<file path="src/rtl/z_frame_pkg.sv">
// Shared types and defaults for the z-stream frame receiver.
// Holds the FSM state encoding, default frame geometry and the parity helper.
package z_frame_pkg;

  typedef enum logic [1:0] {
    HUNT   = 2'd0,
    DATA   = 2'd1,
    PARITY = 2'd2
  } state_t;

  localparam int         DEF_DATA_W = 8;
  localparam int         DEF_SYNC_W = 4;
  localparam logic [3:0] DEF_SYNC   = 4'b1110;
  localparam int         DEF_CNT_W  = 8;
  localparam int         PAR_MAX_W  = 64;

  // Even parity: data bits plus parity bit must XOR to zero.
  function automatic logic even_par_ok(input logic [PAR_MAX_W-1:0] word, input logic p);
    return ~(^word ^ p);
  endfunction

endpackage

</file>
<file path="src/rtl/z_frame_if.sv">
// Valid/ready word stream leaving the frame receiver.
// The master drives data/valid and holds them while ready is low.
interface z_frame_if
  import z_frame_pkg::*;
#(
  parameter int DATA_W = DEF_DATA_W
) ();

  logic [DATA_W-1:0] out_data;
  logic              out_valid;
  logic              out_ready;

  modport master (output out_data, output out_valid, input out_ready);
  modport slave  (input out_data, input out_valid, output out_ready);

endinterface

</file>
<file path="src/rtl/z_frame_fifo2.sv">
// Two-entry in-order FIFO; slot 0 is always the head, so pop_dat is a flop output.
// Push and pop may coincide at any occupancy; unused slots are held at zero.
module z_frame_fifo2 #(
  parameter int W = 8
) (
  input  logic         clk,
  input  logic         reset,
  input  logic         push,
  input  logic [W-1:0] push_dat,
  input  logic         pop,
  output logic [W-1:0] pop_dat,
  output logic         full,
  output logic         empty
);

  logic [1:0]   cnt_q, cnt_d;
  logic [W-1:0] slot0_q, slot0_d;
  logic [W-1:0] slot1_q, slot1_d;

  always_comb begin
    cnt_d   = cnt_q;
    slot0_d = slot0_q;
    slot1_d = slot1_q;
    unique case ({push, pop})
      2'b10: begin
        if (cnt_q == 2'd0) begin
          slot0_d = push_dat;
          cnt_d   = 2'd1;
        end else if (cnt_q == 2'd1) begin
          slot1_d = push_dat;
          cnt_d   = 2'd2;
        end
      end
      2'b01: begin
        if (cnt_q != 2'd0) begin
          slot0_d = slot1_q;
          slot1_d = '0;
          cnt_d   = cnt_q - 2'd1;
        end
      end
      2'b11: begin
        // Occupancy is unchanged; the new word lands behind whatever survives the pop.
        if (cnt_q == 2'd2) begin
          slot0_d = slot1_q;
          slot1_d = push_dat;
        end else begin
          slot0_d = push_dat;
          cnt_d   = 2'd1;
        end
      end
      default: ;
    endcase
  end

  always_ff @(posedge clk) begin
    if (reset) begin
      cnt_q   <= 2'd0;
      slot0_q <= '0;
      slot1_q <= '0;
    end else begin
      cnt_q   <= cnt_d;
      slot0_q <= slot0_d;
      slot1_q <= slot1_d;
    end
  end

  assign pop_dat = slot0_q;
  assign full    = (cnt_q == 2'd2);
  assign empty   = (cnt_q == 2'd0);

endmodule

</file>
<file path="src/rtl/z_frame_rx.sv">
// Hunts z for SYNC, deserializes DATA_W bits MSB-first plus even parity, buffers good words.
// Word appears two edges after the parity sample's cycle starts; a full buffer drops and counts.
module z_frame_rx
  import z_frame_pkg::*;
#(
  parameter int                DATA_W = DEF_DATA_W,
  parameter int                SYNC_W = DEF_SYNC_W,
  parameter logic [SYNC_W-1:0] SYNC   = DEF_SYNC,
  parameter int                CNT_W  = DEF_CNT_W
) (
  input  logic             clk,
  input  logic             reset,
  input  logic             z,
  z_frame_if.master        out_if,
  output logic             busy,
  output logic [CNT_W-1:0] parity_err_cnt,
  output logic [CNT_W-1:0] overflow_cnt
);

  localparam int BC_W = $clog2(DATA_W + 1);
  localparam logic [CNT_W-1:0] CNT_MAX = {CNT_W{1'b1}};

  state_t            state_q, state_d;
  logic [SYNC_W-1:0] hist_q, hist_d;
  logic [BC_W-1:0]   bit_cnt_q, bit_cnt_d;
  logic [DATA_W-1:0] shreg_q, shreg_d;
  logic              done_q, done_d;
  logic              par_q, par_d;
  logic [DATA_W-1:0] word_q, word_d;
  logic [CNT_W-1:0]  perr_q, perr_d;
  logic [CNT_W-1:0]  ovf_q, ovf_d;

  logic [SYNC_W-1:0] hist_shift;
  logic              good;
  logic              push;
  logic              pop;
  logic              fifo_full;
  logic              fifo_empty;
  logic [DATA_W-1:0] fifo_dat;

  assign hist_shift = {hist_q[SYNC_W-2:0], z};
  assign pop        = !fifo_empty && out_if.out_ready;
  assign good       = done_q && even_par_ok(PAR_MAX_W'(word_q), par_q);
  assign push       = good && (!fifo_full || pop);

  always_comb begin
    state_d   = state_q;
    hist_d    = hist_q;
    bit_cnt_d = bit_cnt_q;
    shreg_d   = shreg_q;
    done_d    = 1'b0;
    par_d     = par_q;
    word_d    = word_q;
    perr_d    = perr_q;
    ovf_d     = ovf_q;

    unique case (state_q)
      HUNT: begin
        hist_d = hist_shift;
        if (hist_shift == SYNC) begin
          state_d   = DATA;
          bit_cnt_d = '0;
          shreg_d   = '0;
        end
      end
      DATA: begin
        shreg_d   = {shreg_q[DATA_W-2:0], z};
        bit_cnt_d = bit_cnt_q + BC_W'(1);
        if (bit_cnt_q == BC_W'(DATA_W - 1)) state_d = PARITY;
      end
      PARITY: begin
        // Frame verdict is registered and acted on next cycle, keeping z off every output path.
        done_d  = 1'b1;
        word_d  = shreg_q;
        par_d   = z;
        hist_d  = '0;
        state_d = HUNT;
      end
      default: state_d = HUNT;
    endcase

    if (done_q && !good && perr_q != CNT_MAX) perr_d = perr_q + CNT_W'(1);
    if (good && !push && ovf_q != CNT_MAX)    ovf_d  = ovf_q + CNT_W'(1);
  end

  always_ff @(posedge clk) begin
    if (reset) begin
      state_q   <= HUNT;
      hist_q    <= '0;
      bit_cnt_q <= '0;
      shreg_q   <= '0;
      done_q    <= 1'b0;
      par_q     <= 1'b0;
      word_q    <= '0;
      perr_q    <= '0;
      ovf_q     <= '0;
    end else begin
      state_q   <= state_d;
      hist_q    <= hist_d;
      bit_cnt_q <= bit_cnt_d;
      shreg_q   <= shreg_d;
      done_q    <= done_d;
      par_q     <= par_d;
      word_q    <= word_d;
      perr_q    <= perr_d;
      ovf_q     <= ovf_d;
    end
  end

  z_frame_fifo2 #(.W(DATA_W)) u_fifo (
    .clk      (clk),
    .reset    (reset),
    .push     (push),
    .push_dat (word_q),
    .pop      (pop),
    .pop_dat  (fifo_dat),
    .full     (fifo_full),
    .empty    (fifo_empty)
  );

  assign out_if.out_data  = fifo_dat;
  assign out_if.out_valid = !fifo_empty;
  assign busy             = (state_q != HUNT);
  assign parity_err_cnt   = perr_q;
  assign overflow_cnt     = ovf_q;

endmodule

</file>
<file path="src/flat_wrapper.sv">
// flat-port wrapper written by rule: the top's interface ports become plain ports
module z_frame_rx_flat import z_frame_pkg::*;
#(
  parameter int                DATA_W = DEF_DATA_W,
  parameter int                SYNC_W = DEF_SYNC_W,
  parameter logic [SYNC_W-1:0] SYNC   = DEF_SYNC,
  parameter int                CNT_W  = DEF_CNT_W
)
  (clk, reset, z, busy, parity_err_cnt, overflow_cnt, out_if_out_data, out_if_out_valid, out_if_out_ready);
  z_frame_if #(.DATA_W(DATA_W)) out_if_i ();
  input  logic clk;
  input  logic reset;
  input  logic z;
  output logic busy;
  output logic [CNT_W-1:0] parity_err_cnt;
  output logic [CNT_W-1:0] overflow_cnt;
  output wire logic [$bits(out_if_i.out_data)-1:0] out_if_out_data;
  output wire logic [$bits(out_if_i.out_valid)-1:0] out_if_out_valid;
  input wire logic [$bits(out_if_i.out_ready)-1:0] out_if_out_ready;
  assign out_if_out_data = out_if_i.out_data;
  assign out_if_out_valid = out_if_i.out_valid;
  assign out_if_i.out_ready = out_if_out_ready;
  z_frame_rx #(.DATA_W(DATA_W), .SYNC_W(SYNC_W), .SYNC(SYNC), .CNT_W(CNT_W)) u_core (.clk(clk), .reset(reset), .z(z), .out_if(out_if_i), .busy(busy), .parity_err_cnt(parity_err_cnt), .overflow_cnt(overflow_cnt));
endmodule
</file>
<file path="config.mk">
export PLATFORM = asap7
export DESIGN_NAME = z_frame_rx_flat
export DESIGN_NICKNAME = d
export VERILOG_FILES = /design/src/rtl/z_frame_pkg.sv /design/src/rtl/z_frame_if.sv /design/src/rtl/z_frame_fifo2.sv /design/src/rtl/z_frame_rx.sv /design/src/flat_wrapper.sv
export SDC_FILE = /design/constraint.sdc
export NUM_CORES = 1
export LEC_CHECK = 0
export BUFFER_PORTS_ARGS = -buffer_cell BUFx2_ASAP7_75t_R
export CAP_MARGIN = 20
export CELL_PAD_IN_SITES_DETAIL_PLACEMENT = 2
export CELL_PAD_IN_SITES_GLOBAL_PLACEMENT = 2
export CORE_UTILIZATION = 43
export CORNER = BC
export DETAILED_ROUTE_END_ITERATION = 8
export GPL_TIMING_DRIVEN = 1
export PLACE_DENSITY_LB_ADDON = 0.1
export SLEW_MARGIN = 20
export SYNTH_ARGS = -nofsm -noshare
export SYNTH_HDL_FRONTEND = slang
export SYNTH_HIERARCHICAL = 1
export SYNTH_MINIMUM_KEEP_SIZE = 0
export SYNTH_SLANG_ARGS = --single-unit
</file>
<file path="constraint.sdc">
# times in ps, capacitances in fF
create_clock -name clk -period 650 [get_ports clk]
set_input_delay 65 -clock clk [delete_from_list [all_inputs] [get_ports clk]]
set_output_delay 65 -clock clk [all_outputs]
set_load 1 [all_outputs]
</file>
==> results.py <==
metrics = {
    "status": {
        "outcome": "complete, no violations",
    },
    "yosys": {
        "synth_top_area_frac": 0.3803,
        "synth.area.top_cells": "DFFHQNx1_ASAP7_75t_R 38%, OA21x2_ASAP7_75t_R 5.7%, AO21x1_ASAP7_75t_R 5.4%",
        "yosys_register_bits": 61,
        "yosysMostFrequentCell": "DFFHQNx1_ASAP7_75t_R",
        "syn-mean-instance-area_um2": 0.1303,
        "mappedNetlistArea_um2": 46.77,
        "synth-async-reset-ratio": 0,
        "synthTopCellsByCount": "61 x DFFHQNx1_ASAP7_75t_R, 56 x INVx1_ASAP7_75t_R, 29 x AO21x1_ASAP7_75t_R, 28 x NOR2x1_ASAP7_75t_R, 26 x OA21x2_ASAP7_75t_R",
        "synth_top_cell_by_area": "DFFHQNx1_ASAP7_75t_R",
        "yosysWarningCount": 34,
        "seq_area_frac_synth": 0.3803,
        "netlist-cell-type-count": 36,
        "syn_inst": 359,
        "mappedNetlistNets": 363,
        "ys_dominant_reg_cell": "DFFHQNx1_ASAP7_75t_R",
    },
    "power": {
        "clock_power_share": 0.475,
        "static_leakage_uw": 0.03223,
        "netSwitchingPower_uw": 57.83,
        "intPower_uw": 220.7,
        "sequential_share_of_power": 0.506,
        "power.density_mw_per_mm2": 5479,
        "combPwrFrac": 0.019,
        "worst_ir_drop_vdd_uv": 1726,
        "sw_ratio": 0.2076,
    },
    "clock_tree": {
        "cts_tree": "done",
        "cts.path.max_buffers": 2,
        "cts_max_level": 3,
        "cts.repair.resized": 0,
        "hold_buffers": 0,
        "insertion_delay_ps": 45,
        "root_buffer": "BUFx2_ASAP7_75t_R",
        "postCtsSetupRepairBufs": 0,
        "cts_made_buffers": 9,
        "path_clk_slew_ps": 23,
        "clock-sinks": 61,
    },
    "sta": {
        "finalSetupViolCount": 0,
        "finalHoldViolCount": 0,
        "final_critical_delay_including_setup_and_external_delays_ps": 304.5,
        "skew_ps": 3.377,
        "timing_worst_slew_pin_value_ps": 140.6,
        "grt_setup_unrepaired": "false",
        "max_freq_mhz": 3284,
        "timing.max_slew.rel_slack": 0.5607,
        "finalWorstSetupSlack_ps": 345.5,
        "maxSlewViolCount": 0,
        "final.period_utilization": 0.4685,
        "fin_setup_tns_ps": 0,
    },
    "job": {
        "max_cap_violations": 0,
    },
    "layout": {
        "antenna-diode-count": 0,
        "layout.filler_cells": 674,
        "layout-drive-gt1-share": 0.2977,
        "design.final.nets": 382,
        "area_growth_pct": 8.696,
    },
    "worst_hold_path": {
        "path_category_of_the_worst_min_delay_check": "input pin to flop",
    },
    "worst_setup_path": {
        "timing.critical_path.fanout_max": 16,
        "cp_top_family": "XOR/XNOR gates",
        "timing.critical_path.buf_inv": 0,
        "timing.critical_path.arrival_ps": 343,
        "sort_of_element_at_the_start_of_the_critical_path": "flop",
        "crit_type": "flop to flop",
        "critPathMaxStageDelay_ps": 47,
        "end_kind": "flop",
        "slowest_stage_cell_crit_path": "DFFHQNx1_ASAP7_75t_R",
        "worstPathRequired_ps": 688,
        "cp_common_cell": "XNOR2x1_ASAP7_75t_R",
        "worstPathCellList": "XNOR2x1 -> XNOR2x1 -> XNOR2x1 -> XOR2x2 -> AND3x1 -> AO21x2 -> AO32x1 -> AND3x1 -> AO21x1",
    },
    "placed_design": {
        "detailed_place_hpwl_um": 609.2,
        "portBuffers": 29,
        "place_congestion": 0.5161,
        "post-place-ws_ps": 345.1,
    },
    "grt": {
        "grt_remaining_overflow": 0,
        "grt_pass1_vias": 3144,
        "grt_pass1_wl_mm": 1.428,
        "pin_count_of_the_biggest_net_entering_global_routing": 32,
        "total_routing_usage_reported_by_global_routing": 0.07139,
    },
    "floorplan": {
        "die_w_um": 12.43,
        "dieHeight_um": 12.43,
        "core_region_um2": 106.4,
        "die-area_um2": 154.5,
        "std_cell_rows": 38,
        "effective_utilization_at_floorplan": 0.4397,
        "ios": 30,
    },
    "routing": {
        "drt-wirelength-per-cell_um": 1.813,
        "final_routed_drc_violation_total": 0,
        "vias": 3015,
        "drt-pass1-iter-count": 4,
        "drt-initial-drc-count": 51,
        "route.detailed.vias_per_inst": 6.569,
        "routed_wl_um": 832,
        "drtAntennaViolNets": 0,
    },
}
[stage by stage]
| step | util | cell area (µm²) | hold WS, ps | std cells | total power (µW) |
|---|---|---|---|---|---|
| after global routing | 0.4779 | 50.84 | 31.72 | 459 | 285.8 |
| after CTS | 0.4779 | 50.84 | 34.11 | 459 | 280.4 |
| after detailed placement | 0.4582 | 48.74 | 35.89 | 443 | 152.2 |
| after floorplan | - | 46.77 | 34.69 | 359 | 151.9 |
| after global placement | 0.4582 | 48.74 | 36.11 | 443 | 152.1 |
| final | 0.4779 | 50.84 | 34.67 | 459 | 278.6 |
[placed cells by master, fill, tap and decap left out]
| master | count |
|---|---|
| AND2x2_ASAP7_75t_R | 4 |
| AND2x4_ASAP7_75t_R | 1 |
| AND3x1_ASAP7_75t_R | 19 |
| AND3x2_ASAP7_75t_R | 4 |
| AND4x1_ASAP7_75t_R | 1 |
| AND5x1_ASAP7_75t_R | 1 |
| AO21x1_ASAP7_75t_R | 29 |
| AO21x2_ASAP7_75t_R | 3 |
| AO221x1_ASAP7_75t_R | 1 |
| AO31x2_ASAP7_75t_R | 8 |
| AO32x1_ASAP7_75t_R | 1 |
| AOI211x1_ASAP7_75t_R | 1 |
| AOI21x1_ASAP7_75t_R | 17 |
| BUFx12_ASAP7_75t_R | 3 |
| BUFx2_ASAP7_75t_R | 39 |
| BUFx24_ASAP7_75t_R | 1 |
| BUFx4f_ASAP7_75t_R | 2 |
| DFFHQNx1_ASAP7_75t_R | 61 |
| INVx1_ASAP7_75t_R | 56 |
| INVx2_ASAP7_75t_R | 1 |
| INVx3_ASAP7_75t_R | 1 |
| NAND2x1_ASAP7_75t_R | 5 |
| NAND3x1_ASAP7_75t_R | 1 |
| NOR2x1_ASAP7_75t_R | 28 |
| NOR3x1_ASAP7_75t_R | 4 |
| OA211x2_ASAP7_75t_R | 13 |
| OA21x2_ASAP7_75t_R | 26 |
| OA31x2_ASAP7_75t_R | 1 |
| OAI22x1_ASAP7_75t_R | 10 |
| OR2x2_ASAP7_75t_R | 3 |
| OR3x1_ASAP7_75t_R | 13 |
| OR4x1_ASAP7_75t_R | 13 |
| OR5x1_ASAP7_75t_R | 3 |
| XNOR2x1_ASAP7_75t_R | 5 |
| XNOR2x2_ASAP7_75t_R | 2 |
| XOR2x2_ASAP7_75t_R | 2 |
[flip-flops by register name, summed over array words and instances, names as in the netlist]
name	count
u_core/hist_q	3
u_core/u_fifo/slot1_q	8
u_core/word_q	8
u_core/shreg_q	8
u_core/overflow_cnt	8
u_core/bit_cnt_q	4
u_core/u_fifo/cnt_q	2
u_core/done_q	1
u_core/par_q	1
u_core/state_q	2
u_core/parity_err_cnt	8
u_core/u_fifo/pop_dat	8
[area by class of cell]
cell class | count | area [µm²] | area share
Clock buffer | 16 | 2.100 | 0.04130
Inverter | 58 | 2.581 | 0.05076
Multi-Input combinational cell | 219 | 24.04 | 0.4729
Sequential cell | 61 | 17.79 | 0.3499
Tap cell | 76 | 2.216 | 0.04359
Timing Repair Buffer | 29 | 2.114 | 0.04158
[routing by layer]
layer  GRT usage  wire, µm  up-vias
M3        0.1405       399       99
M1             -         -     1259
M5       0.02695        24        0
M6             0         0        0
M7             0         0        -
M2        0.1596       357     1632
M4       0.02211        50       25
[cell families (layout without fill, tap and decap cells)]
logic type | count (synthesis) | count (layout) | synth area share
flip-flops | 61 | 61 | 0.3803
AND/OR/NAND/NOR | 100 | 100 | 0.2042
AO/OA/AOI/OAI | 110 | 110 | 0.2774
buffers and inverters | 79 | 103 | 0.1057
XOR/XNOR | 9 | 9 | 0.03242
[path summary, 6_finish.rpt]
| check | startpoint | endpoint | slack (ps) | depth (start not counted) |
|---|---|---|---|---|
| worst max-delay path | u_core/par_q$_SDFFE_PP0P_ | u_core/u_fifo/slot1_q[4]$_SDFFE_PP0P_ | 345 | 9 |
| worst min-delay path | z | u_core/shreg_q[0]$_SDFFE_PP0P_ | 35 | 3 |
| worst max register to register | u_core/par_q$_SDFFE_PP0P_ | u_core/u_fifo/slot1_q[4]$_SDFFE_PP0P_ | 345 | 9 |
| worst min register to register | u_core/shreg_q[7]$_SDFFE_PP0P_ | u_core/shreg_q[7]$_SDFFE_PP0P_ | 37 | 1 |
[power groups by stage]
stage / sequential (µW) / clock [µW] / combinational, µW
2_1_floorplan: 147 / 0 / 5.29
3_3_place_gp: 147 / 0 / 5.43
3_5_place_dp: 147 / 0 / 5.46
4_1_cts: 141 / 134 / 5.47
5_1_grt: 141 / 139 / 5.69
6_report: 141 / 132 / 5.36
[tightest hold or removal path, stage by stage]
cell	delay [ps]
BUFx2_ASAP7_75t_R	13
INVx1_ASAP7_75t_R	8
OAI22x1_ASAP7_75t_R	6
(Power assumes the default switching activity.)
